Note: the PDK is modified. The flow below ran on ASAP7 with modified .lib files, in which the cells' delays, pin capacitances and power were randomly rescaled. The results are therefore not those of the original ASAP7. The other PDK files (.lef, .gds, wire RC) are unchanged.

==> src/rtl/logic_unit_pkg.sv <==
// Shared opcode values, controller state encoding and state-selection helpers
// for the logic-unit bus controller.
package logic_unit_pkg;

    localparam logic [2:0] OP_AND   = 3'd0;
    localparam logic [2:0] OP_NAND  = 3'd1;
    localparam logic [2:0] OP_OR    = 3'd2;
    localparam logic [2:0] OP_NOR   = 3'd3;
    localparam logic [2:0] OP_XOR   = 3'd4;
    localparam logic [2:0] OP_XNOR  = 3'd5;
    localparam logic [2:0] OP_NOT_A = 3'd6;
    localparam logic [2:0] OP_NOT_B = 3'd7;

    typedef enum logic [2:0] {
        ST_IDLE,
        ST_LOAD_A,
        ST_LOAD_B,
        ST_EXEC,
        ST_UNLOAD
    } state_t;

    // NOT_B never looks at A, so operand A is skipped and left at zero.
    function automatic state_t first_load_state(input logic [2:0] op);
        return (op == OP_NOT_B) ? ST_LOAD_B : ST_LOAD_A;
    endfunction

    // NOT_A never looks at B, so operand B is skipped and left at zero.
    function automatic state_t after_load_a_state(input logic [2:0] op);
        return (op == OP_NOT_A) ? ST_EXEC : ST_LOAD_B;
    endfunction

endpackage

==> src/rtl/logic_unit_bus_ctrl_word_shift_reg.sv <==
// Full-width word register that assembles BUS_W beats (LS beat first), can be
// cleared or parallel-loaded, and shifts out toward the LS end with zero fill.
module word_shift_reg #(
    parameter int DATA_W = 64,
    parameter int BUS_W  = 16
) (
    input  logic              clk,
    input  logic              rst_n,
    input  logic              clear_i,
    input  logic              load_i,
    input  logic [DATA_W-1:0] load_data_i,
    input  logic              shift_in_i,
    input  logic [BUS_W-1:0]  beat_i,
    input  logic              shift_out_i,
    output logic [DATA_W-1:0] word_o
);

    logic [DATA_W-1:0] word_q;
    logic [DATA_W-1:0] word_d;

    // Priority: clear beats load, load beats either shift.
    always_comb begin
        word_d = word_q;
        if (clear_i) begin
            word_d = '0;
        end else if (load_i) begin
            word_d = load_data_i;
        end else if (shift_in_i) begin
            word_d = {beat_i, word_q[DATA_W-1:BUS_W]};
        end else if (shift_out_i) begin
            word_d = {{BUS_W{1'b0}}, word_q[DATA_W-1:BUS_W]};
        end
    end

    // NOTE: state is written with non-blocking assignments so every register
    // samples pre-edge values regardless of process evaluation order.
    always_ff @(posedge clk or negedge rst_n) begin
        if (!rst_n) begin
            word_q <= '0;
        end else begin
            word_q <= word_d;
        end
    end

    assign word_o = word_q;

endmodule

==> src/rtl/logic_unit_bus_ctrl.sv <==
// Bus-side controller for the 64-bit logic unit: streams in opcode and operands,
// runs the external logic unit for one cycle, then streams the result back out.
module logic_unit_bus_ctrl
    import logic_unit_pkg::*;
#(
    parameter int DATA_W = 64,
    parameter int BUS_W  = 16
) (
    input  logic              clk,
    input  logic              rst_n,
    input  logic              cmd_valid,
    output logic              cmd_ready,
    input  logic [2:0]        cmd_op,
    input  logic              in_valid,
    output logic              in_ready,
    input  logic [BUS_W-1:0]  in_data,
    output logic              out_valid,
    input  logic              out_ready,
    output logic [BUS_W-1:0]  out_data,
    output logic              out_last,
    output logic              flag_zero,
    output logic              flag_ones,
    output logic              busy,
    output logic [DATA_W-1:0] lu_in_0,
    output logic [DATA_W-1:0] lu_in_1,
    output logic [2:0]        lu_sel,
    input  logic [DATA_W-1:0] lu_out
);

    localparam int BEATS = DATA_W / BUS_W;
    localparam int CNT_W = (BEATS > 1) ? $clog2(BEATS) : 1;
    localparam logic [CNT_W-1:0] LAST_BEAT = CNT_W'(BEATS - 1);

    state_t           state_q, state_d;
    logic [2:0]       op_q, op_d;
    logic [CNT_W-1:0] cnt_q, cnt_d;
    logic             flag_zero_q, flag_zero_d;
    logic             flag_ones_q, flag_ones_d;

    logic              clear_ops;
    logic              shift_a;
    logic              shift_b;
    logic              load_res;
    logic              shift_res;
    logic [DATA_W-1:0] a_word;
    logic [DATA_W-1:0] b_word;
    logic [DATA_W-1:0] res_word;

    // NOTE: every signal written here gets a default first, so no path can
    // leave one unassigned and infer a latch.
    always_comb begin
        state_d     = state_q;
        op_d        = op_q;
        cnt_d       = cnt_q;
        flag_zero_d = flag_zero_q;
        flag_ones_d = flag_ones_q;
        cmd_ready   = 1'b0;
        in_ready    = 1'b0;
        out_valid   = 1'b0;
        out_last    = 1'b0;
        clear_ops   = 1'b0;
        shift_a     = 1'b0;
        shift_b     = 1'b0;
        load_res    = 1'b0;
        shift_res   = 1'b0;

        unique case (state_q)
            ST_IDLE: begin
                cmd_ready = 1'b1;
                if (cmd_valid) begin
                    op_d        = cmd_op;
                    clear_ops   = 1'b1;
                    flag_zero_d = 1'b0;
                    flag_ones_d = 1'b0;
                    cnt_d       = '0;
                    state_d     = first_load_state(cmd_op);
                end
            end
            ST_LOAD_A: begin
                in_ready = 1'b1;
                if (in_valid) begin
                    shift_a = 1'b1;
                    if (cnt_q == LAST_BEAT) begin
                        cnt_d   = '0;
                        state_d = after_load_a_state(op_q);
                    end else begin
                        cnt_d = cnt_q + CNT_W'(1);
                    end
                end
            end
            ST_LOAD_B: begin
                in_ready = 1'b1;
                if (in_valid) begin
                    shift_b = 1'b1;
                    if (cnt_q == LAST_BEAT) begin
                        cnt_d   = '0;
                        state_d = ST_EXEC;
                    end else begin
                        cnt_d = cnt_q + CNT_W'(1);
                    end
                end
            end
            ST_EXEC: begin
                // Flags come straight from lu_out so they are valid the cycle
                // the result register is loaded.
                load_res    = 1'b1;
                flag_zero_d = (lu_out == '0);
                flag_ones_d = (lu_out == '1);
                cnt_d       = '0;
                state_d     = ST_UNLOAD;
            end
            ST_UNLOAD: begin
                out_valid = 1'b1;
                out_last  = (cnt_q == LAST_BEAT);
                if (out_ready) begin
                    shift_res = 1'b1;
                    if (cnt_q == LAST_BEAT) begin
                        cnt_d   = '0;
                        state_d = ST_IDLE;
                    end else begin
                        cnt_d = cnt_q + CNT_W'(1);
                    end
                end
            end
            default: begin
                state_d = ST_IDLE;
            end
        endcase
    end

    always_ff @(posedge clk or negedge rst_n) begin
        if (!rst_n) begin
            state_q     <= ST_IDLE;
            op_q        <= '0;
            cnt_q       <= '0;
            flag_zero_q <= 1'b0;
            flag_ones_q <= 1'b0;
        end else begin
            state_q     <= state_d;
            op_q        <= op_d;
            cnt_q       <= cnt_d;
            flag_zero_q <= flag_zero_d;
            flag_ones_q <= flag_ones_d;
        end
    end

    word_shift_reg #(.DATA_W(DATA_W), .BUS_W(BUS_W)) u_a_reg (
        .clk         (clk),
        .rst_n       (rst_n),
        .clear_i     (clear_ops),
        .load_i      (1'b0),
        .load_data_i ('0),
        .shift_in_i  (shift_a),
        .beat_i      (in_data),
        .shift_out_i (1'b0),
        .word_o      (a_word)
    );

    word_shift_reg #(.DATA_W(DATA_W), .BUS_W(BUS_W)) u_b_reg (
        .clk         (clk),
        .rst_n       (rst_n),
        .clear_i     (clear_ops),
        .load_i      (1'b0),
        .load_data_i ('0),
        .shift_in_i  (shift_b),
        .beat_i      (in_data),
        .shift_out_i (1'b0),
        .word_o      (b_word)
    );

    // The result is overwritten in EXEC, so it needs no clear on command accept.
    word_shift_reg #(.DATA_W(DATA_W), .BUS_W(BUS_W)) u_res_reg (
        .clk         (clk),
        .rst_n       (rst_n),
        .clear_i     (1'b0),
        .load_i      (load_res),
        .load_data_i (lu_out),
        .shift_in_i  (1'b0),
        .beat_i      ('0),
        .shift_out_i (shift_res),
        .word_o      (res_word)
    );

    assign busy      = (state_q != ST_IDLE);
    assign out_data  = out_valid ? res_word[BUS_W-1:0] : '0;
    assign flag_zero = flag_zero_q;
    assign flag_ones = flag_ones_q;
    assign lu_in_0   = a_word;
    assign lu_in_1   = b_word;
    assign lu_sel    = op_q;

endmodule

==> config.mk <==
export PLATFORM = asap7
export DESIGN_NAME = logic_unit_bus_ctrl
export DESIGN_NICKNAME = d
export VERILOG_FILES = /design/src/rtl/logic_unit_pkg.sv /design/src/rtl/logic_unit_bus_ctrl_word_shift_reg.sv /design/src/rtl/logic_unit_bus_ctrl.sv
export SDC_FILE = /design/constraint.sdc
export NUM_CORES = 1
export LEC_CHECK = 0
export ABC_AREA = 1
export BUFFER_PORTS_ARGS = -buffer_cell BUFx2_ASAP7_75t_R
export CAP_MARGIN = 10
export CORE_MARGIN = 1
export CORE_UTILIZATION = 55
export CORNER = WC
export CTS_CLUSTER_SIZE = 25
export DETAILED_ROUTE_END_ITERATION = 16
export PLACE_DENSITY = 0.93
export SYNTH_ARGS = -nofsm -noshare
export SYNTH_HDL_FRONTEND = slang
export SYNTH_SLANG_ARGS = --single-unit
export WC_NLDM_LIB_FILES = /design/modified/asap7sc7p5t_AO_RVT_SS_nldm_211120.lib /design/modified/asap7sc7p5t_INVBUF_RVT_SS_nldm_220122.lib /design/modified/asap7sc7p5t_OA_RVT_SS_nldm_211120.lib /design/modified/asap7sc7p5t_SIMPLE_RVT_SS_nldm_211120.lib /design/modified/asap7sc7p5t_SEQ_RVT_SS_nldm_220123.lib
==> constraint.sdc <==
# times in ps, capacitances in fF
create_clock -name clk -period 410 [get_ports clk]
set_clock_uncertainty 20 [all_clocks]
set_input_delay 82 -clock clk [delete_from_list [all_inputs] [get_ports clk]]
set_output_delay 82 -clock clk [all_outputs]
set_load 0.5 [all_outputs]
==> asap7_excerpts/config.mk <==
# Some lines of asap7/config.mk
# The design's config.mk overrides what is set with ?=.
export DONT_USE_CELLS          = *x1p*_ASAP7* *xp*_ASAP7*
export DONT_USE_CELLS          += SDF* ICG*
export IO_PLACER_H             ?= M4
export IO_PLACER_V             ?= M5
export PLACE_DENSITY ?= 0.60
export MIN_ROUTING_LAYER       ?= M2
export MIN_CLK_ROUTING_LAYER   ?= M4
export MAX_ROUTING_LAYER       ?= M7
==> asap7_excerpts/tech.lef <==
# Some lines of asap7/lef/asap7_tech_1x_201209.lef
LAYER M1
  TYPE ROUTING ;
  DIRECTION VERTICAL ;
  PITCH 0.036 ;
  WIDTH 0.018 ;
END M1
LAYER M2
  TYPE ROUTING ;
  DIRECTION HORIZONTAL ;
  WIDTH 0.018 ;
  PITCH 0.045 0.036 ;
END M2
LAYER M3
  TYPE ROUTING ;
  DIRECTION VERTICAL ;
  PITCH 0.036 ;
  WIDTH 0.018 ;
END M3
LAYER M4
  TYPE ROUTING ;
  DIRECTION HORIZONTAL ;
  PITCH 0.048 ;
  WIDTH 0.024 ;
END M4
LAYER M5
  TYPE ROUTING ;
  DIRECTION VERTICAL ;
  PITCH 0.048 ;
  WIDTH 0.024 ;
END M5
LAYER M6
  TYPE ROUTING ;
  DIRECTION HORIZONTAL ;
  PITCH 0.064 ;
  WIDTH 0.032 ;
END M6
LAYER M7
  TYPE ROUTING ;
  DIRECTION VERTICAL ;
  PITCH 0.064 ;
  WIDTH 0.032 ;
  TYPE ROUTING ;
  DIRECTION VERTICAL ;
END M7
# Some lines of asap7/lef/asap7sc7p5t_28_R_1x_220121a.lef
SITE asap7sc7p5t
  CLASS CORE ;
  SIZE 0.054 BY 0.270 ;
END asap7sc7p5t
==> asap7_excerpts/setRC.tcl <==
# Some lines of asap7/setRC.tcl
# kohm/um and fF/um, for estimates until the routed wires are extracted.
set_layer_rc -layer M2 -resistance 4.62311E-02 -capacitance 1.84542E-01
set_layer_rc -layer M3 -resistance 3.63251E-02 -capacitance 1.53955E-01
set_layer_rc -layer M4 -resistance 2.03083E-02 -capacitance 1.89434E-01
set_layer_rc -layer M5 -resistance 1.93005E-02 -capacitance 1.71593E-01
set_layer_rc -layer M6 -resistance 1.18619E-02 -capacitance 1.76146E-01
set_layer_rc -layer M7 -resistance 1.25311E-02 -capacitance 1.47030E-01
set_wire_rc -signal -resistance 3.23151E-02 -capacitance 1.73323E-01
set_wire_rc -clock -resistance 5.13971E-02 -capacitance 1.44549E-01
==> asap7_excerpts/modified/cells.lib <==
/* Modified .lib (not the original ASAP7 values) */
/* Excerpt of the modified library that the flow read. Cells: for some kinds of gate, the type with
   the most instances after synthesis of run 1. It also covers part of the worst setup path after
   layout of run 1. Delay tables are given for some arcs of that path, cut to the rows and columns
   near its slews and loads. The other tables are samples, cut to their first index points. Units
   and nominal conditions, the same in each file, are given once. Everything else is left out. */
/* /design/modified/asap7sc7p5t_AO_RVT_SS_nldm_211120.lib (modified) */
library (asap7sc7p5t_AO_RVT_SS_nldm_211120) {
  delay_model : table_lookup;
  capacitive_load_unit (1,ff);
  leakage_power_unit : "1pW";
  time_unit : "1ps";
  voltage_unit : "1V";
  nom_voltage : 0.63;
  lu_table_template (delay_template_7x7_x1) {
    variable_1 : input_net_transition;
    variable_2 : total_output_net_capacitance;
  }
  cell (AO21x1_ASAP7_75t_R) {
    area : 0.08748;
    leakage_power () {
      value : 813.741;
    }
    pin (Y) {
      direction : output;
      function : "(A1 * A2) + (B)";
      timing () {
        related_pin : "A1";
        timing_sense : positive_unate;
        timing_type : combinational;
        cell_rise (delay_template_7x7_x1) {
          index_1 ("5, 10, 20");
          index_2 ("0.72, 1.44");
          values ( \
            "32.3801, 39.2704", \
            "34.0371, 40.9315", \
            "37.242, 44.0913" \
          );
        }
      }
    }
    pin (A1) {
      direction : input;
      capacitance : 0.499071;
      rise_capacitance : 0.499071;
      fall_capacitance : 0.491848;
    }
    pin (A2) {
      direction : input;
      capacitance : 0.512404;
      rise_capacitance : 0.512174;
      fall_capacitance : 0.512404;
    }
    pin (B) {
      direction : input;
      capacitance : 0.513267;
      rise_capacitance : 0.509581;
      fall_capacitance : 0.513267;
    }
  }
}
/* /design/modified/asap7sc7p5t_INVBUF_RVT_SS_nldm_220122.lib (modified) */
library (asap7sc7p5t_INVBUF_RVT_SS_nldm_211120) {
  lu_table_template (delay_template_7x7_x1) {
    variable_1 : input_net_transition;
    variable_2 : total_output_net_capacitance;
  }
  cell (BUFx2_ASAP7_75t_R) {
    area : 0.0729;
    leakage_power () {
      value : 999.527;
    }
    pin (Y) {
      direction : output;
      function : "A";
    }
    pin (A) {
      direction : input;
      capacitance : 0.379875;
      rise_capacitance : 0.379875;
      fall_capacitance : 0.379781;
    }
  }
  cell (BUFx3_ASAP7_75t_R) {
    area : 0.08748;
    pin (Y) {
      direction : output;
      function : "A";
      timing () {
        related_pin : "A";
        timing_sense : positive_unate;
        timing_type : combinational;
        cell_fall (delay_template_7x7_x1) {
          index_1 ("10, 20, 40");
          index_2 ("1.44, 2.88");
          values ( \
            "21.6742, 24.4512", \
            "24.6708, 27.4506", \
            "30.3721, 33.1307" \
          );
        }
      }
    }
    pin (A) {
      direction : input;
      capacitance : 0.44078;
      rise_capacitance : 0.440742;
      fall_capacitance : 0.44078;
    }
  }
  cell (BUFx6f_ASAP7_75t_R) {
    area : 0.1458;
    pin (Y) {
      direction : output;
      function : "A";
      timing () {
        related_pin : "A";
        timing_sense : positive_unate;
        timing_type : combinational;
        cell_rise (delay_template_7x7_x1) {
          index_1 ("40, 80, 160");
          index_2 ("5.76, 11.52");
          values ( \
            "29.8575, 35.4004", \
            "37.6298, 43.2514", \
            "48.6247, 54.4167" \
          );
        }
        cell_fall (delay_template_7x7_x1) {
          index_1 ("20, 40, 80");
          index_2 ("2.88, 5.76");
          values ( \
            "23.6227, 26.3979", \
            "29.2648, 32.0589", \
            "37.573, 40.5771" \
          );
        }
      }
    }
    pin (A) {
      direction : input;
      capacitance : 0.83943;
      rise_capacitance : 0.83943;
      fall_capacitance : 0.838515;
    }
  }
  cell (INVx1_ASAP7_75t_R) {
    area : 0.04374;
    leakage_power () {
      value : 297.006;
    }
    pin (Y) {
      direction : output;
      function : "!A";
      timing () {
        related_pin : "A";
        timing_sense : negative_unate;
        timing_type : combinational;
        cell_rise (delay_template_7x7_x1) {
          index_1 ("5, 10, 20");
          index_2 ("0.72, 1.44, 2.88");
          values ( \
            "8.14754, 11.9911, 19.5805", \
            "9.59851, 13.4686, 21.0667", \
            "12.4722, 16.4236, 24.0388" \
          );
        }
      }
    }
    pin (A) {
      direction : input;
      capacitance : 0.457225;
      rise_capacitance : 0.457225;
      fall_capacitance : 0.456708;
    }
  }
}
/* /design/modified/asap7sc7p5t_OA_RVT_SS_nldm_211120.lib (modified) */
library (asap7sc7p5t_OA_RVT_SS_nldm_211120) {
  lu_table_template (delay_template_7x7_x1) {
    variable_1 : input_net_transition;
    variable_2 : total_output_net_capacitance;
  }
  power_lut_template (power_template_7x7_x1) {
    variable_1 : input_transition_time;
    variable_2 : total_output_net_capacitance;
  }
  cell (OAI21x1_ASAP7_75t_R) {
    area : 0.11664;
    leakage_power () {
      value : 859.144;
    }
    pin (Y) {
      direction : output;
      function : "(!A1 * !A2) + (!B)";
      timing () {
        related_pin : "A1";
        timing_sense : negative_unate;
        timing_type : combinational;
        cell_rise (delay_template_7x7_x1) {
          index_1 ("5, 10");
          index_2 ("0.72, 1.44");
          values ( \
            "14.8099, 19.3925", \
            "16.1924, 20.7534" \
          );
        }
      }
      internal_power () {
        related_pin : "B";
        when : "(!A1 * A2)";
        rise_power (power_template_7x7_x1) {
          index_1 ("5, 10, 20");
          index_2 ("0.72, 1.44");
          values ( \
            "0.296757, 0.30047", \
            "0.291482, 0.295187", \
            "0.284368, 0.289359" \
          );
        }
      }
    }
    pin (A1) {
      direction : input;
      capacitance : 0.77118;
      rise_capacitance : 0.77118;
      fall_capacitance : 0.76386;
    }
    pin (A2) {
      direction : input;
      capacitance : 0.655775;
      rise_capacitance : 0.655775;
      fall_capacitance : 0.654374;
    }
    pin (B) {
      direction : input;
      capacitance : 0.87567;
      rise_capacitance : 0.87498;
      fall_capacitance : 0.87567;
    }
  }
}
/* /design/modified/asap7sc7p5t_SIMPLE_RVT_SS_nldm_211120.lib (modified) */
library (asap7sc7p5t_SIMPLE_RVT_SS_nldm_211120) {
  lu_table_template (delay_template_7x7_x1) {
    variable_1 : input_net_transition;
    variable_2 : total_output_net_capacitance;
  }
  power_lut_template (power_template_7x7_x1) {
    variable_1 : input_transition_time;
    variable_2 : total_output_net_capacitance;
  }
  cell (AND2x2_ASAP7_75t_R) {
    area : 0.08748;
    leakage_power () {
      value : 835.63;
    }
    pin (Y) {
      direction : output;
      function : "(A * B)";
      timing () {
        related_pin : "A";
        timing_sense : positive_unate;
        timing_type : combinational;
        cell_rise (delay_template_7x7_x1) {
          index_1 ("5, 10");
          index_2 ("1.44, 2.88");
          values ( \
            "27.1983, 32.6519", \
            "28.5689, 34.0198" \
          );
        }
      }
    }
    pin (A) {
      direction : input;
      capacitance : 0.402746;
      rise_capacitance : 0.402746;
      fall_capacitance : 0.393439;
    }
    pin (B) {
      direction : input;
      capacitance : 0.441349;
      rise_capacitance : 0.440899;
      fall_capacitance : 0.441349;
    }
  }
  cell (NAND2x1_ASAP7_75t_R) {
    area : 0.08748;
    leakage_power () {
      value : 693.532;
    }
    pin (Y) {
      direction : output;
      function : "(!A) + (!B)";
    }
    pin (A) {
      direction : input;
      capacitance : 0.934148;
      rise_capacitance : 0.934148;
      fall_capacitance : 0.901344;
    }
    pin (B) {
      direction : input;
      capacitance : 0.933688;
      rise_capacitance : 0.933596;
      fall_capacitance : 0.933688;
    }
  }
  cell (NAND3x2_ASAP7_75t_R) {
    area : 0.2916;
    pin (Y) {
      direction : output;
      function : "(!A) + (!B) + (!C)";
      timing () {
        related_pin : "B";
        timing_sense : negative_unate;
        timing_type : combinational;
        cell_rise (delay_template_7x7_x1) {
          index_1 ("10, 20");
          index_2 ("2.88, 5.76");
          values ( \
            "21.7719, 30.1909", \
            "24.7296, 33.2191" \
          );
        }
      }
    }
    pin (A) {
      direction : input;
      capacitance : 2.49191;
      rise_capacitance : 2.48883;
      fall_capacitance : 2.49191;
    }
    pin (B) {
      direction : input;
      capacitance : 2.43336;
      rise_capacitance : 2.43336;
      fall_capacitance : 2.34553;
    }
    pin (C) {
      direction : input;
      capacitance : 2.22833;
      rise_capacitance : 2.22833;
      fall_capacitance : 2.12457;
    }
  }
  cell (NOR2x1_ASAP7_75t_R) {
    area : 0.08748;
    leakage_power () {
      value : 608.639;
    }
    pin (Y) {
      direction : output;
      function : "(!A * !B)";
      timing () {
        related_pin : "B";
        timing_sense : negative_unate;
        timing_type : combinational;
        cell_fall (delay_template_7x7_x1) {
          index_1 ("20, 40");
          index_2 ("0.72, 1.44, 2.88");
          values ( \
            "16.2323, 20.245, 27.7287", \
            "21.6276, 27.0918, 35.6262" \
          );
        }
      }
    }
    pin (A) {
      direction : input;
      capacitance : 0.742762;
      rise_capacitance : 0.721343;
      fall_capacitance : 0.742762;
    }
    pin (B) {
      direction : input;
      capacitance : 0.754967;
      rise_capacitance : 0.754967;
      fall_capacitance : 0.753605;
    }
  }
  cell (OR3x1_ASAP7_75t_R) {
    area : 0.08748;
    leakage_power () {
      value : 552.8;
    }
    pin (Y) {
      direction : output;
      function : "(A) + (B) + (C)";
      timing () {
        related_pin : "A";
        timing_sense : positive_unate;
        timing_type : combinational;
        cell_rise (delay_template_7x7_x1) {
          index_1 ("5, 10, 20");
          index_2 ("0.72, 1.44, 2.88");
          values ( \
            "13.6681, 17.1307, 23.7658", \
            "14.9072, 18.3868, 25.0531", \
            "17.3782, 20.8394, 27.43" \
          );
        }
      }
      internal_power () {
        related_pin : "C";
        rise_power (power_template_7x7_x1) {
          index_1 ("5, 10, 20");
          index_2 ("0.72, 1.44");
          values ( \
            "0.057486, 0.0595479", \
            "0.056337, 0.0583996", \
            "0.0535191, 0.0552552" \
          );
        }
      }
    }
    pin (A) {
      direction : input;
      capacitance : 0.554671;
      rise_capacitance : 0.554671;
      fall_capacitance : 0.553923;
    }
    pin (B) {
      direction : input;
      capacitance : 0.516012;
      rise_capacitance : 0.509352;
      fall_capacitance : 0.516012;
    }
    pin (C) {
      direction : input;
      capacitance : 0.516538;
      rise_capacitance : 0.507515;
      fall_capacitance : 0.516538;
    }
  }
  cell (TIEHIx1_ASAP7_75t_R) {
    area : 0.04374;
    leakage_power () {
      value : 0.710968;
    }
    pin (H) {
      direction : output;
      function : "1";
    }
  }
  cell (XNOR2x2_ASAP7_75t_R) {
    area : 0.16038;
    leakage_power () {
      value : 2525.57;
    }
    pin (Y) {
      direction : output;
      function : "(A * B) + (!A * !B)";
      timing () {
        related_pin : "A";
        timing_sense : positive_unate;
        timing_type : combinational;
        when : "B";
        cell_rise (delay_template_7x7_x1) {
          index_1 ("5, 10");
          index_2 ("1.44, 2.88, 5.76");
          values ( \
            "34.804, 41.2271, 52.325", \
            "36.2484, 42.6737, 53.7728" \
          );
        }
      }
    }
    pin (A) {
      direction : input;
      capacitance : 0.775884;
      rise_capacitance : 0.775184;
      fall_capacitance : 0.775884;
    }
    pin (B) {
      direction : input;
      capacitance : 0.73856;
      rise_capacitance : 0.73856;
      fall_capacitance : 0.665337;
    }
  }
}
/* /design/modified/asap7sc7p5t_SEQ_RVT_SS_nldm_220123.lib (modified) */
library (asap7sc7p5t_SEQ_RVT_SS_nldm_220123) {
  lu_table_template (delay_template_7x7) {
    variable_1 : input_net_transition;
    variable_2 : total_output_net_capacitance;
  }
  power_lut_template (passive_power_template_7x1) {
    variable_1 : input_transition_time;
  }
  cell (DFFASRHQNx1_ASAP7_75t_R) {
    area : 0.37908;
    leakage_power () {
      value : 2042.24;
    }
    pin (QN) {
      direction : output;
      function : "IQN";
      timing () {
        related_pin : "CLK";
        timing_sense : non_unate;
        timing_type : rising_edge;
        cell_fall (delay_template_7x7) {
          index_1 ("10, 20");
          index_2 ("0.72, 1.44, 2.88, 5.76");
          values ( \
            "89.5734, 99.7912, 115.268, 137.652", \
            "93.6081, 103.8, 119.282, 141.676" \
          );
        }
      }
    }
    pin (CLK) {
      direction : input;
      capacitance : 0.460021;
      rise_capacitance : 0.460021;
      fall_capacitance : 0.4594;
      internal_power () {
        when : "(!D * !RESETN * !SETN * !QN)";
        rise_power (passive_power_template_7x1) {
          index_1 ("5, 10, 20");
          values ( \
            "0.165569, 0.164343, 0.162401" \
          );
        }
      }
    }
    pin (D) {
      direction : input;
      capacitance : 0.55948;
      rise_capacitance : 0.55948;
      fall_capacitance : 0.552995;
    }
    pin (RESETN) {
      direction : input;
      capacitance : 0.746267;
      rise_capacitance : 0.746267;
      fall_capacitance : 0.74313;
    }
    pin (SETN) {
      direction : input;
      capacitance : 1.08799;
      rise_capacitance : 1.08799;
      fall_capacitance : 1.08745;
    }
    ff (IQN,IQNN) {
      clear : "!SETN";
      clocked_on : "CLK";
      next_state : "!D";
      preset : "!RESETN";
    }
  }
}
Results with the modified .lib:
== After elaboration in Yosys (flattened, before gate mapping) ==
Index checks and enable logic that the tools add are counted.

* Output and inout port bits: 154
* Flip-flop bits (word level): 202
* Logic and storage cells: 75
* Input bits: 88

* Reduce and logical (&&, ||, !) cells: 13
* Muxes and demuxes: 37
* Equality and inequality tests: 16
* $add $sub $neg: 1

{| class="wikitable"
|+ Operators by type and width
! operator !! number
|-
| $mux W64 || 6
|-
| $eq A64 B64 Y1 const B || 1
|-
| $logic_not A64 Y1 || 1
|-
| $mux W3 || 7
|-
| $mux W16 || 1
|-
| $pmux W3 S5 || 1
|-
| $mux W1 || 14
|-
| $ne A2 B2 Y1 const B || 7
|-
| $mux W2 || 5
|-
| $eq A3 B3 Y1 const B || 3
|-
| $pmux W2 S4 || 1
|-
| $reduce_bool A2 Y1 || 4
|-
| $reduce_and A7 Y1 || 1
|-
| $eq A3 B2 Y1 const B || 2
|-
| $pmux W1 S2 || 2
|-
| $reduce_and A2 Y1 || 2
|-
| $reduce_and A4 Y1 || 1
|-
| $reduce_bool A4 Y1 || 1
|-
| $eq A3 B1 Y1 const B || 1
|-
| $logic_not A3 Y1 || 1
|-
| $reduce_bool A3 Y1 || 1
|-
| $add A2 B1 Y2 const B || 1
|-
| $eq A2 B2 Y1 const B || 1
|-
| $ne A2 B1 Y1 const B || 1
|-
| $reduce_or A2 Y1 || 1
|}

== Logic depth before layout (Yosys ltp) ==
Gate-level depths: netlist of run 1.

* Depth after elaboration: 5
* Depth in mapped cells: 10

== Hierarchy ==
A second synthesis of run 1 with hierarchy kept.

* Cell total of the unflattened synthesis: 1737
* Area total of the unflattened synthesis: 224.065 µm²

{| class="wikitable"
|+ By module, submodules not included
! module !! cells an instance !! times used !! sequential area each (µm²) !! area an instance (µm²)
|-
| word_shift_reg || 507 || 3 || 24.261 || 67.185
|-
| logic_unit_bus_ctrl || 216 || 1 || 3.791 || 22.512
|}

== Worst setup path after synthesis of run 1 ==
No wires, ideal clock.

* Path kind: register to register
* Start point: register state_q[0]
* End point: register u_a_reg.word_q[59], in the netlist u_a_reg.word_o[59]
* Cell stages (with the launch flop): 9
* Library setup time: 42.4 ps
* Buffers on the path: 3
* Setup slack: 22.5 ps
* Required time: 347.6 ps
* Arrival time: 325.1 ps
* Path through: DFFASRHQNx1 > BUFx4f > INVx2 > NAND2x1 > OR3x1 > BUFx2 > BUFx2 > OR3x1 > OAI21x1

* Word-level cells in the longest chain between the ends: 3
* Elaborated cells between the ends (all ways): 6
* Those cells by class: eq/ne: 1; mux: 3; reduce/logical: 2

{| class="wikitable"
|+ Ends and longest elaborated chain
! what !! RTL line !! text
|-
| start, declared || logic_unit_bus_ctrl.sv:34 || <nowiki>state_t state_q, state_d;</nowiki>
|-
| start signal, assigned || logic_unit_bus_ctrl.sv:139 || <nowiki>state_q <= state_d;</nowiki>
|-
| $eq A3 B1 Y1 / $logic_not A3 Y1 (equally long branches) || logic_unit_bus_ctrl.sv:67 || <nowiki>unique case (state_q)</nowiki>
|-
| $mux W1 || logic_unit_bus_ctrl.sv:67 ||
|-
| $reduce_bool A2 Y1 (no source line) / $mux W64 (equally long branches) || n/a ||
|-
| end signal, assigned || logic_unit_bus_ctrl_word_shift_reg.sv:41 || <nowiki>word_q <= word_d;</nowiki>
|-
| end, declared || logic_unit_bus_ctrl_word_shift_reg.sv:18 || <nowiki>logic [DATA_W-1:0] word_q;</nowiki>
|}

Parallel ways exist; a longest one is shown, timed or not.
A chain may end at the register's enable or synchronous reset.

== Worst setup path after layout of run 1 ==
* Start point: register state_q[1]
* End point: output port out_data[6]

* Word-level cells in the longest chain between the ends: 3

{| class="wikitable"
|+ Ends and longest elaborated chain
! what !! RTL line !! text
|-
| $eq A3 B3 Y1 || logic_unit_bus_ctrl.sv:67 ||
|-
| $mux W1 || logic_unit_bus_ctrl.sv:67 ||
|-
| $mux W16 || logic_unit_bus_ctrl.sv:185 || <nowiki>assign out_data = out_valid ? res_word[BUS_W-1:0] : '0;</nowiki>
|-
| end, declared || logic_unit_bus_ctrl.sv:19 || <nowiki>output logic [BUS_W-1:0] out_data,</nowiki>
|}

No other way between the ends.

== The excerpt's cells in the synthesized netlist of run 1 ==
{| class="wikitable"
|+ Cells by type
! cell type !! number !! area of all instances (µm²)
|-
| INVx1 || 208 || 9.098
|-
| DFFASRHQNx1 || 202 || 76.574
|-
| OAI21x1 || 146 || 17.029
|-
| OR3x1 || 128 || 11.197
|-
| NAND2x1 || 82 || 7.173
|-
| NOR2x1 || 73 || 6.386
|-
| BUFx2 || 58 || 4.228
|-
| AND2x2 || 30 || 2.624
|-
| AO21x1 || 28 || 2.449
|-
| BUFx3 || 9 || 0.787
|-
| BUFx6f || 4 || 0.583
|-
| XNOR2x2 || 1 || 0.160
|-
| TIEHIx1 || 1 || 0.044
|-
| other types (12) || 129 || 15.630
|-
| all cells || 1099 || 153.965
|}

== Cell delays on the worst setup path of the routed design of run 1 ==
Loads are pin plus wire capacitance. Wire resistance can move a delay away from a plain table lookup.

* Path kind: register to output
* Launch clock arrival: 108.8 ps

{| class="wikitable"
|+ Arc by arc
! cell type !! arc !! edge in and out !! wire delay to the input (ps) !! slew at the input (ps) !! fanout !! output load (fF) !! cell delay (ps) !! output arrival (ps)
|-
| DFFASRHQNx1 || CLK->QN || rise->fall || 0.0 || 16.8 || 2 || 1.80 || 106.3 || 215.1
|-
| BUFx6f || A->Y || fall->fall || 0.1 || 53.5 || 3 || 4.50 || 33.5 || 248.6
|-
| NAND3x2 || B->Y || fall->rise || 0.5 || 13.9 || 3 || 4.35 || 27.1 || 276.2
|-
| BUFx6f || A->Y || rise->rise || 0.2 || 44.1 || 5 || 8.61 || 31.8 || 308.2
|-
| NOR2x1 || B->Y || rise->fall || 4.0 || 27.1 || 1 || 0.53 || 16.9 || 329.2
|-
| BUFx3 || A->Y || fall->fall || 0.0 || 22.9 || 1 || 0.74 || 24.1 || 353.4
|}

* Arrival time: 353.4 ps
* Required time: 308.0 ps
* Setup slack: -45.4 ps

Results with the modified .lib:
==> results_dict.tcl, run 1 <==
set metrics [dict create \
    drt_iter0_markers 391 \
    fin_crit_ps 455 \
    gp_congestion 0.592 \
    placement_setup_slack_ps 5.78 \
    design.core.area_sq_um 275 \
    boundary_pins 242 \
    layout-area-overhead-vs-synth_pct 28.9 \
    cts-htree-levels 1 \
    vias_per_cell 6.93 \
    grt_pass1_vias 11041 \
    worstHoldPathType "input port to asynchronous set/reset pin" \
    clock_latency_on_the_worst_skew_pair_ps 111 \
    design.die.area_sq_um 351 \
    filler_cell_count 1129 \
    drc 0 \
    clk_pin_slew_ps 17 \
    post_synth.cell_area_avg_sq_um 0.140 \
    critical_path.startpoint "state_q[1]" \
    drv_cap 0 \
    clock.fmax_mhz 2200 \
    routed-wl-m4_um 630 \
    m2_length_mm 1.12 \
    clkSinkCount 202 \
    crit_path_max_fanout 5 \
    ir_worst_vdd_mv 7.77 \
    synth_cells 1099 \
    maximum_number_of_pins_on_one_net_before_global_route_repair 67 \
    ant_nets 0 \
    synth_seq_area_share_pct 49.7 \
    final_nets 1684 \
    rows 61 \
    post_dp_hpwl_mm 2.70 \
    clock_tree_from_tritoncts "built" \
    synth_area_sq_um 154 \
    residual_overflow_from_global_routing 0 \
    crit_path_end_kind "output port" \
    placedInstanceArea_sq_um 184 \
    first_pass_grt_wire_length_mm 5.78 \
    run_status "complete, but fails checks" \
    timing.max_slew.rel_slack_pct 36.5 \
    finalMaxSlewViolations 0 \
    route.detailed.wl_per_inst_um 2.28 \
    worst_path_max_delay_cell "DFFASRHQNx1_ASAP7_75t_R" \
    register_area_sq_um 76.6 \
    worst_pin_slew_ps 203 \
    die_y_extent_um 18.7 \
    reg2regPathDepth 11 \
    placement.io_buffers 241 \
    number_of_clock_buffers_inserted_by_tritoncts 31 \
    fp.dieW_um 18.7 \
    violations "negative setup slack" \
    regToRegStartpoint "state_q[1]" \
    yosys_register_bits 202 \
    start_util_pct 56.0 \
    path_common_cell "BUFx6f_ASAP7_75t_R" \
    routed-via-count 12056 \
    drt-pass1-iter-count 4 \
    layout_worst_path_cycle_share_pct 111 \
    cts.root.buffer_cell "BUFx4_ASAP7_75t_R" \
    grt_use_total_pct 12.8 \
    cp.arrival_ps 353 \
    critPathLaunchType "register" \
    detailroute.wirelength.m3_mm 2.05 \
    final_design_area_no_fill_sq_um 198 \
    crit-reg2reg-capture "u_res_reg.word_o[55]" \
    worstSetupEndpoint "out_data[6]" \
    cpPeakStageDelay_ps 106 \
    post_synth_num_cell_types 25 \
    antennaDiodeCount 0 \
    worstPathRequired_ps 308 \
    footprint_of_the_multi_input_gates_sq_um 62.8 \
    power.density_nw_per_um2 9070 \
    regToRegSetupSlack_ps -19 \
    detail_route.wirelength_mm 3.97 \
    ctsLongestPathBuffers 3 \
    yosys_warnings 1 \
    rsz0062_at_grt "true" \
    final_hold_viol_count 0 \
    setup.worst_path.class "register to output port" \
    critical_path.cell_chain "BUFx6f, NAND3x2, BUFx6f, NOR2x1, BUFx3" \
    final.setup.worst_slack_ps -45.4 \
    timing.final.setup_violations 50 \
    post_route_cells_drive_above_1_share_pct 29.2 \
    p_leak_nw 1150 \
]
routing by layer:
metal	global-route usage (%)	up-vias	share of wire [%]
M1	-	4267	-
M2	28.5	6428	28
M3	26.8	1177	52
M4	4.38	184	16
M5	3.11	0	4.2
M6	0	0	0
M7	0	-	0
cells in the mapped netlist:
cell type | count | area (sq um)
OAI22x1_ASAP7_75t_R | 40 | 5.83
NAND3x1_ASAP7_75t_R | 14 | 2.25
OA21x2_ASAP7_75t_R | 20 | 2.04
BUFx6f_ASAP7_75t_R | 4 | 0.583
BUFx2_ASAP7_75t_R | 58 | 4.23
OAI21x1_ASAP7_75t_R | 146 | 17.0
AO21x1_ASAP7_75t_R | 28 | 2.45
AND3x1_ASAP7_75t_R | 8 | 0.700
DFFASRHQNx1_ASAP7_75t_R | 202 | 76.6
NAND2x2_ASAP7_75t_R | 3 | 0.437
TIEHIx1_ASAP7_75t_R | 1 | 0.0437
INVx1_ASAP7_75t_R | 208 | 9.10
NOR3x1_ASAP7_75t_R | 1 | 0.160
NOR2x2_ASAP7_75t_R | 1 | 0.146
BUFx3_ASAP7_75t_R | 9 | 0.787
OR3x1_ASAP7_75t_R | 128 | 11.2
INVx2_ASAP7_75t_R | 3 | 0.175
NAND2x1_ASAP7_75t_R | 82 | 7.17
OR2x2_ASAP7_75t_R | 19 | 1.66
NOR2x1_ASAP7_75t_R | 73 | 6.39
OR4x1_ASAP7_75t_R | 7 | 0.714
XNOR2x2_ASAP7_75t_R | 1 | 0.160
BUFx4f_ASAP7_75t_R | 4 | 0.467
AOI21x1_ASAP7_75t_R | 9 | 1.05
AND2x2_ASAP7_75t_R | 30 | 2.62
repair_timing:
action,4_1_cts,5_1_grt
gates cloned,2,6
endpoints found under the setup margin,21,61
gates resized for setup,33,30
hold buffers,27,5
hold endpoints to repair,132,7
setup buffers,8,11
pin swaps,5,23
cell type report:
cell class	count	area share (%)
clock inverters	24	0.646
well taps	122	1.79
tie cells	202	4.45
flip-flops and latches	202	38.6
clock buffers	31	2.62
inverters	211	4.75
multi-input cells	610	31.6
repair buffers	338	15.5
worst min path at each step:
stage	endpoint	slack, ps
global route	u_b_reg.word_o[53]	0.2
CTS	u_b_reg.word_o[47]	0.9
detailed placement	u_a_reg.word_o[5]	63
floorplan	cnt_q[0]	31
global placement	u_a_reg.word_o[11]	64
finish	u_b_reg.word_o[47]	2
metrics by stage:
step	instances	util, %	power, mW	TNS [ps]	hold slack [ps]
3_5_place_dp	1627	66.8	1.34	0	63.4
4_1_cts	1719	70.7	1.72	-908	0.875
6_report	1740	72.2	1.80	-1194	2.35
3_3_place_gp	1627	66.8	1.32	0	63.7
5_1_grt	1740	72.2	1.86	-1863	0.219
2_1_floorplan	1300	-	1.13	0	31.2
power by group:
| group | switching, mW | leakage (nW) | internal, mW |
|---|---|---|---|
| clock network | 0.167 | 57.5 | 0.183 |
| logic | 0.451 | 879 | 0.410 |
| registers | 0.126 | 210 | 0.463 |
critical path, delay by kind of cell, from the launching register on:
| family | cells | cell delay (ps) |
|---|---|---|
| buffers and inverters | 3 | 89 |
| DFF | 1 | 106 |
| and+or+nand+nor | 2 | 44 |
cell families after synthesis:
logic type | Yosys count | share of synthesized area (%)
xor+xnor | 1 | 0.104
flops | 202 | 49.7
other cells | 1 | 0.0284
compound gates | 243 | 18.4
simple gates | 366 | 21.7
buf+inv | 286 | 9.96
state kept, by name, summed over array words and instances, names as in the netlist:
signal / count
u_a_reg.word_o: 64
cnt_q: 2
state_q: 3
flag_zero: 1
u_b_reg.word_o: 64
lu_sel: 3
u_res_reg.word_o: 64
flag_ones: 1
cell usage in the layout (no fill, tap or decap):
| cell type | netlist | final |
|---|---|---|
| BUFx2_ASAP7_75t_R | 58 | 255 |
| INVx1_ASAP7_75t_R | 208 | 215 |
| DFFASRHQNx1_ASAP7_75t_R | 202 | 202 |
| TIEHIx1_ASAP7_75t_R | 1 | 202 |
| OAI21x1_ASAP7_75t_R | 146 | 146 |
| OR3x1_ASAP7_75t_R | 128 | 128 |
| NAND2x1_ASAP7_75t_R | 82 | 80 |
| NOR2x1_ASAP7_75t_R | 73 | 68 |
| BUFx6f_ASAP7_75t_R | 4 | 55 |
| OAI22x1_ASAP7_75t_R | 40 | 40 |
| AND2x2_ASAP7_75t_R | 30 | 30 |
| BUFx8_ASAP7_75t_R | 0 | 29 |
| AO21x1_ASAP7_75t_R | 28 | 28 |
| OA21x2_ASAP7_75t_R | 20 | 20 |
| OR2x2_ASAP7_75t_R | 19 | 19 |
| BUFx3_ASAP7_75t_R | 9 | 16 |
| INVx2_ASAP7_75t_R | 3 | 14 |
| NAND3x1_ASAP7_75t_R | 14 | 11 |
| AOI21x1_ASAP7_75t_R | 9 | 9 |
| BUFx12f_ASAP7_75t_R | 0 | 9 |
| AND3x1_ASAP7_75t_R | 8 | 8 |
| OR4x1_ASAP7_75t_R | 7 | 7 |
| NOR2x2_ASAP7_75t_R | 1 | 6 |
| NAND2x2_ASAP7_75t_R | 3 | 5 |
| INVx3_ASAP7_75t_R | 0 | 4 |
| NAND3x2_ASAP7_75t_R | 0 | 3 |
| BUFx4_ASAP7_75t_R | 0 | 3 |
| BUFx4f_ASAP7_75t_R | 4 | 2 |
| INVx5_ASAP7_75t_R | 0 | 1 |
| INVx4_ASAP7_75t_R | 0 | 1 |
| XNOR2x2_ASAP7_75t_R | 1 | 1 |
| NOR3x1_ASAP7_75t_R | 1 | 1 |
(Power assumes the default switching activity.)
==> run 2, diff against run 1 <==
CORE_UTILIZATION = 35   (was 55)
PLACE_DENSITY = 0.63   (was 0.93)
clock period = 480 ps   (was 410 ps; I/O delays follow)
Results with the modified .lib:
==> run 2 against run 1 <==
  * The run now ends clean
  * Worst hold slack gained 4.5 ps
  * First-iteration DRC count shrank 28%
  * Via count shrank 5.7%
  * Non-clock buffer count shrank 47
  * Critical endpoint is now out_data[13]
  * Highest routed layer unchanged
==> results_dict.tcl, run 2 (same netlist as run 1, synthesis figures left out) <==
set metrics [dict create \
    vias_per_cell 6.58 \
    design.die.area_sq_um 528 \
    residual_overflow_from_global_routing 0 \
    clkSinkCount 202 \
    finalMaxSlewViolations 0 \
    maximum_number_of_pins_on_one_net_before_global_route_repair 65 \
    final_hold_viol_count 0 \
    boundary_pins 242 \
    placedInstanceArea_sq_um 183 \
    internal_power_mw 0.873 \
    critPathLaunchType "register" \
    design.core.area_sq_um 434 \
    clock_tree_from_tritoncts "built" \
    grt_use_total_pct 8.51 \
    power.combinational.fraction_pct 44.0 \
    cts.root.buffer_cell "BUFx4_ASAP7_75t_R" \
    die_y_extent_um 23.0 \
    routed-wl-m4_um 377 \
    antennaDiodeCount 0 \
    filler_cell_count 2251 \
    placement.io_buffers 241 \
    fin_crit_ps 469 \
    drc 0 \
    layout_worst_path_cycle_share_pct 97.7 \
    power_frac_clock_pct 22.1 \
    footprint_of_the_multi_input_gates_sq_um 62.5 \
    cp.arrival_ps 353 \
    worstPathRequired_ps 364 \
    setup.worst_path.class "register to output port" \
    ctsLongestPathBuffers 3 \
    start_util_pct 35.4 \
    clock_latency_on_the_worst_skew_pair_ps 102 \
    clock.fmax_mhz 2130 \
    fp.dieW_um 23.0 \
    clk_pin_slew_ps 16 \
    drv_cap 0 \
    rows 77 \
    ant_nets 0 \
    total_switching_power_mw 0.604 \
    ir_worst_vdd_mv 3.33 \
    p_leak_nw 1060 \
    post_route_cells_drive_above_1_share_pct 27.0 \
    detailroute.wirelength.m3_mm 1.82 \
    layout.cells.most_common_list "BUFx2_ASAP7_75t_R, INVx1_ASAP7_75t_R, DFFASRHQNx1_ASAP7_75t_R, TIEHIx1_ASAP7_75t_R, OAI21x1_ASAP7_75t_R" \
    sw_frac_of_total_pct 40.9 \
    run_status "complete, no violations" \
    route.detailed.wl_per_inst_um 2.18 \
    crit_path_max_fanout 4 \
    post_dp_hpwl_mm 2.75 \
    utilization_pct 44.5 \
    crit_path_end_kind "output port" \
    gp_congestion 0.546 \
    power.density_nw_per_um2 7650 \
    m2_length_mm 1.43 \
    timing.final.setup_violations 0 \
    place_inst 1648 \
    worst_pin_slew_ps 162 \
    worstHoldPathType "input port to register" \
    register_area_sq_um 76.6 \
    final_nets 1642 \
    total_power_mw 1.48 \
    power_frac_seq_pct 33.9 \
    drt_iter0_markers 283 \
    first_pass_grt_wire_length_mm 5.75 \
    rsz0062_at_grt "true" \
    cts-htree-levels 2 \
    detail_route.wirelength_mm 3.78 \
    final_design_area_no_fill_sq_um 193 \
    mostFrequentLayoutCell "BUFx2_ASAP7_75t_R" \
    drt-pass1-iter-count 3 \
    layout-area-overhead-vs-synth_pct 25.5 \
    layout.cells.non_filler 1729 \
    grt_pass1_vias 10416 \
    routed-via-count 11371 \
    number_of_clock_buffers_inserted_by_tritoncts 36 \
    timing.max_slew.rel_slack_pct 49.2 \
]
==> run 2: changes by cell type in the layout (fill, tap and decap cells not counted), sizes merged <==
cell | before | now
BUF | 369 | 328
INV | 235 | 233
==> run 2: power by group through the flow <==
stage / registers [mW] / clock network (mW) / logic (mW)
final: 0.501 / 0.326 / 0.651
after global routing: 0.510 / 0.346 / 0.694
after CTS: 0.499 / 0.331 / 0.638
after detailed placement: 0.505 / 0 / 0.626
after global placement: 0.504 / 0 / 0.620
after floorplan: 0.479 / 0 / 0.487
==> run 2: metrics by stage <==
step | hold WS [ps] | setup slack (ps) | setup TNS [ps]
after global placement | 63.3 | 59.6 | 0
after CTS | 0.664 | 1.08 | 0
after detailed placement | 64.0 | 54.7 | 0
final | 6.83 | 11.1 | 0
after floorplan | 45.2 | 82.7 | 0
after global routing | 0.0734 | -12.9 | -178
==> run 2: final timing paths <==
| check | from | slack [ps] | endpoint | cells after the start |
|---|---|---|---|---|
| max in group asynchronous | rst_n | 299 | u_res_reg.word_o[16] | 4 |
| setup / recovery | state_q[1] | 11 | out_data[13] | 5 |
| setup reg to reg | state_q[1] | 51 | u_res_reg.word_o[47] | 7 |
| hold / removal | in_data[6] | 7 | u_b_reg.word_o[54] | 4 |
| min in group asynchronous | rst_n | 12 | u_b_reg.word_o[12] | 3 |
| hold reg to reg | u_a_reg.word_o[5] | 63 | u_a_reg.word_o[5] | 1 |
==> run 2: layer usage <==
layer | vias up | part of all wire [%] | global-route usage [%]
M5 | 0 | 3.9 | 2.60
M3 | 733 | 48 | 16.5
M4 | 158 | 10 | 2.67
M1 | 4184 | - | -
M7 | - | 0 | 0
M2 | 6296 | 38 | 20.2
M6 | 0 | 0 | 0
==> run 2: cell type report <==
class	count	share of cell area (%)
Timing Repair Buffer	291	12.5
Tap cell	154	2.32
Sequential cell	202	39.6
Tie cell	202	4.57
Clock inverter	22	0.566
Multi-Input combinational cell	610	32.4
Inverter	211	4.84
Clock buffer	37	3.16
==> run 2: worst max-delay path: stages, from the launching register on <==
cell                     delay [ps]
DFFASRHQNx1_ASAP7_75t_R         107
BUFx6f_ASAP7_75t_R               34
NAND3x2_ASAP7_75t_R              29
BUFx3_ASAP7_75t_R                34
NOR2x1_ASAP7_75t_R               15
BUFx2_ASAP7_75t_R                27
==> run 2: what timing repair did <==
action                                  4_1_cts  5_1_grt
endpoints found under the setup margin       19       19
setup buffers                                 4        6
pin swaps                                     0        5
endpoints found under the hold margin        69       10
gates resized for setup                       0       25
cloned                                        0        2
hold buffers                                  5        7
==> run 3, diff against run 2 <==
CORE_MARGIN = 1.5   (was 1)
PLACE_DENSITY = 0.62   (was 0.63)
SYNTH_HIERARCHICAL = 1   (was not set)
SYNTH_MINIMUM_KEEP_SIZE = 0   (was not set)
Results with the modified .lib:
==> run 3 against run 2 <==
  * Non-clock buffer count up 5
  * Global-route usage down 0.72 points
  * Cell count up 47%
  * Setup slack worse by 7.5 ps
  * Wire length up 38%
  * Sequential share of layout area down 11 points
  * Via count up 36%
  * Cell area up 38%
  * Clock power up 6%
  * Combinational power up 14%
  * Critical endpoint is now out_last
==> results_dict.tcl, run 3 <==
set metrics [dict create \
    run_status "complete, no violations" \
    setup.worst_path.class "register to output port" \
    post_synth_and_or_nand_nor_area_fraction_pct 41.2 \
    sw_frac_of_total_pct 43.3 \
    cts-htree-levels 1 \
    mostFrequentLayoutCell "NAND2x1_ASAP7_75t_R" \
    ir_worst_vdd_mv 2.33 \
    maximum_number_of_pins_on_one_net_before_global_route_repair 101 \
    worstHoldPathType "input port to asynchronous set/reset pin" \
    routed.top_layer "M5" \
    die_y_extent_um 28.3 \
    post_synth.cell_area_avg_sq_um 0.129 \
    power.combinational.fraction_pct 50.7 \
    internal_power_mw 0.829 \
    gp_congestion 0.558 \
    power_frac_seq_pct 25.9 \
    p_leak_nw 1280 \
    antennaDiodeCount 0 \
    grt_pass1_vias 14637 \
    detailroute.wirelength.m3_mm 2.64 \
    clk_pin_slew_ps 17 \
    fin_crit_ps 476 \
    fraction_of_synthesis_flops_using_an_asynchronous_set_or_reset_pin_pct 100 \
    place_inst 2502 \
    yosys_register_bits 202 \
    final_nets 2382 \
    fp.dieW_um 28.3 \
    start_util_pct 35.3 \
    routed-via-count 15425 \
    clkSinkCount 202 \
    layout-area-overhead-vs-synth_pct 19.3 \
    synth_top_cells_by_count "NAND2x1_ASAP7_75t_R, INVx1_ASAP7_75t_R, OAI21x1_ASAP7_75t_R" \
    synth_comb_area_leader "simple AND/OR/NAND/NOR gates" \
    number_of_clock_buffers_inserted_by_tritoncts 18 \
    post_synth_num_cell_types 30 \
    residual_overflow_from_global_routing 0 \
    design.core.area_sq_um 635 \
    synth.top_cells.by_area "DFFASRHQNx1_ASAP7_75t_R, NAND3x1_ASAP7_75t_R, OAI21x1_ASAP7_75t_R, NAND2x1_ASAP7_75t_R, AND2x2_ASAP7_75t_R" \
    yosys.area_share.adder_pct 0 \
    timing.setup.tns_ps 0 \
    critPathLaunchType "register" \
    timing.final.setup_violations 0 \
    power_frac_clock_pct 23.5 \
    rsz0062_at_grt "true" \
    top_cell_type_by_total_area_after_synthesis "DFFASRHQNx1_ASAP7_75t_R" \
    first_pass_grt_wire_length_mm 8.09 \
    power.density_nw_per_um2 5480 \
    yosys_warnings 35 \
    ant_nets 0 \
    m2_length_mm 2.04 \
    grt_use_total_pct 7.79 \
    final_hold_viol_count 0 \
    clock_latency_on_the_worst_skew_pair_ps 94 \
    drt_iter0_markers 303 \
    drv_cap 0 \
    clock.fmax_mhz 2100 \
    synth-xor-area-share_pct 0.0716 \
    layout_worst_path_cycle_share_pct 99.2 \
    total_switching_power_mw 0.634 \
    register_area_sq_um 76.6 \
    synth_cells 1737 \
    synth_top_flop_cell "DFFASRHQNx1_ASAP7_75t_R" \
    drt-pass1-iter-count 3 \
    finalMaxSlewViolations 0 \
    worst_pin_slew_ps 224 \
    synth_compound_gate_area_share_pct 13.6 \
    boundary_pins 242 \
    rows 93 \
    filler_cell_count 3250 \
    clock_tree_from_tritoncts "built" \
    worstPathRequired_ps 364 \
    drc 0 \
    footprint_of_the_multi_input_gates_sq_um 123 \
    routed-wl-m4_um 384 \
    crit_path_end_kind "output port" \
    layout.cells.non_filler 2538 \
    synth_area_sq_um 224 \
    ctsLongestPathBuffers 3 \
    synth.most_common_cell "NAND2x1_ASAP7_75t_R" \
    cts.root.buffer_cell "BUFx8_ASAP7_75t_R" \
    post_dp_hpwl_mm 3.89 \
    netlist.area_leader.share_pct 34.2 \
    crit_path_max_fanout 8 \
    design.die.area_sq_um 801 \
    placement.io_buffers 241 \
    route.detailed.wl_per_inst_um 2.06 \
    synth_seq_area_share_pct 34.2 \
    cp.arrival_ps 360 \
    layout.cells.most_common_list "NAND2x1_ASAP7_75t_R, INVx1_ASAP7_75t_R, OAI21x1_ASAP7_75t_R" \
    detail_route.wirelength_mm 5.22 \
    vias_per_cell 6.08 \
    timing.max_slew.rel_slack_pct 30.1 \
    post_route_cells_drive_above_1_share_pct 28.9 \
]
[run 3: cell families after synthesis]
logic type             Yosys count
XOR/XNOR                         1
buffers and inverters          389
flip-flops                     202
AND/OR/NAND/NOR                879
AO/OA/AOI/OAI                  261
other                            5
[run 3: metrics by stage]
stage                     utilization, %  cell area, sq um  setup slack [ps]  total power [mW]  hold WS [ps]
after floorplan                        -               240              22.5             0.952          45.2
after global placement              40.9               259              46.5              1.12          77.0
after detailed placement            40.9               259              38.8              1.12          76.9
after CTS                           42.1               267             -2.46              1.48          10.7
after global routing                42.1               267             -11.7              1.54          8.63
final                               42.1               267              3.60              1.46          6.96
[run 3: what timing repair did]
| action | CTS | global route |
|---|---|---|
| hold buffers | 1 | 0 |
| hold endpoints to repair | 38 | 0 |
| setup buffers | 3 | 0 |
| gates cloned | 1 | 0 |
| setup endpoints to repair | 17 | 18 |
| pin swaps | 1 | 1 |
| resized for setup | 5 | 6 |
[run 3: worst paths after layout]
path	startpoint	end	depth (start not counted)	slack [ps]
min	rst_n	u_b_reg/word_o[2]	2	7
min reg2reg	flag_ones	flag_ones	2	76
min in group clk	lu_out[58]	u_res_reg/word_o[58]	5	24
max	state_q[1]	out_last	5	4
max in group asynchronous	rst_n	u_res_reg/word_o[22]	3	279
max reg2reg	state_q[1]	u_res_reg/word_o[6]	9	24
[run 3: critical path, stage by stage, from the launching register on]
cell                     delay (ps)
DFFASRHQNx1_ASAP7_75t_R         116
NAND2x2_ASAP7_75t_R              33
NOR2x2_ASAP7_75t_R               28
BUFx6f_ASAP7_75t_R               34
AND3x1_ASAP7_75t_R               28
BUFx3_ASAP7_75t_R                25
[run 3: final cells by class]
cell class                      count  share of cell area, %
Sequential cell                   202                   28.7
Inverter                          275                   4.59
Timing Repair Buffer              296                   9.64
Clock buffer                       19                   2.12
Tie cell                          360                   5.89
Clock inverter                     12                  0.491
Tap cell                          233                   2.54
Multi-Input combinational cell   1141                   46.1
[run 3: routing by layer]
| metal | track usage, % | up-vias |
|---|---|---|
| M1 | - | 6068 |
| M2 | 17.9 | 8543 |
| M6 | 0 | 0 |
| M3 | 16.6 | 663 |
| M5 | 1.41 | 0 |
| M4 | 1.79 | 151 |
| M7 | 0 | - |
[run 3: power groups by stage]
stage	clock (mW)	combinational [mW]	sequential (mW)
after global routing	0.363	0.790	0.385
after global placement	0	0.735	0.382
after detailed placement	0	0.739	0.383
after floorplan	0	0.575	0.377
after CTS	0.348	0.751	0.380
final	0.344	0.742	0.379
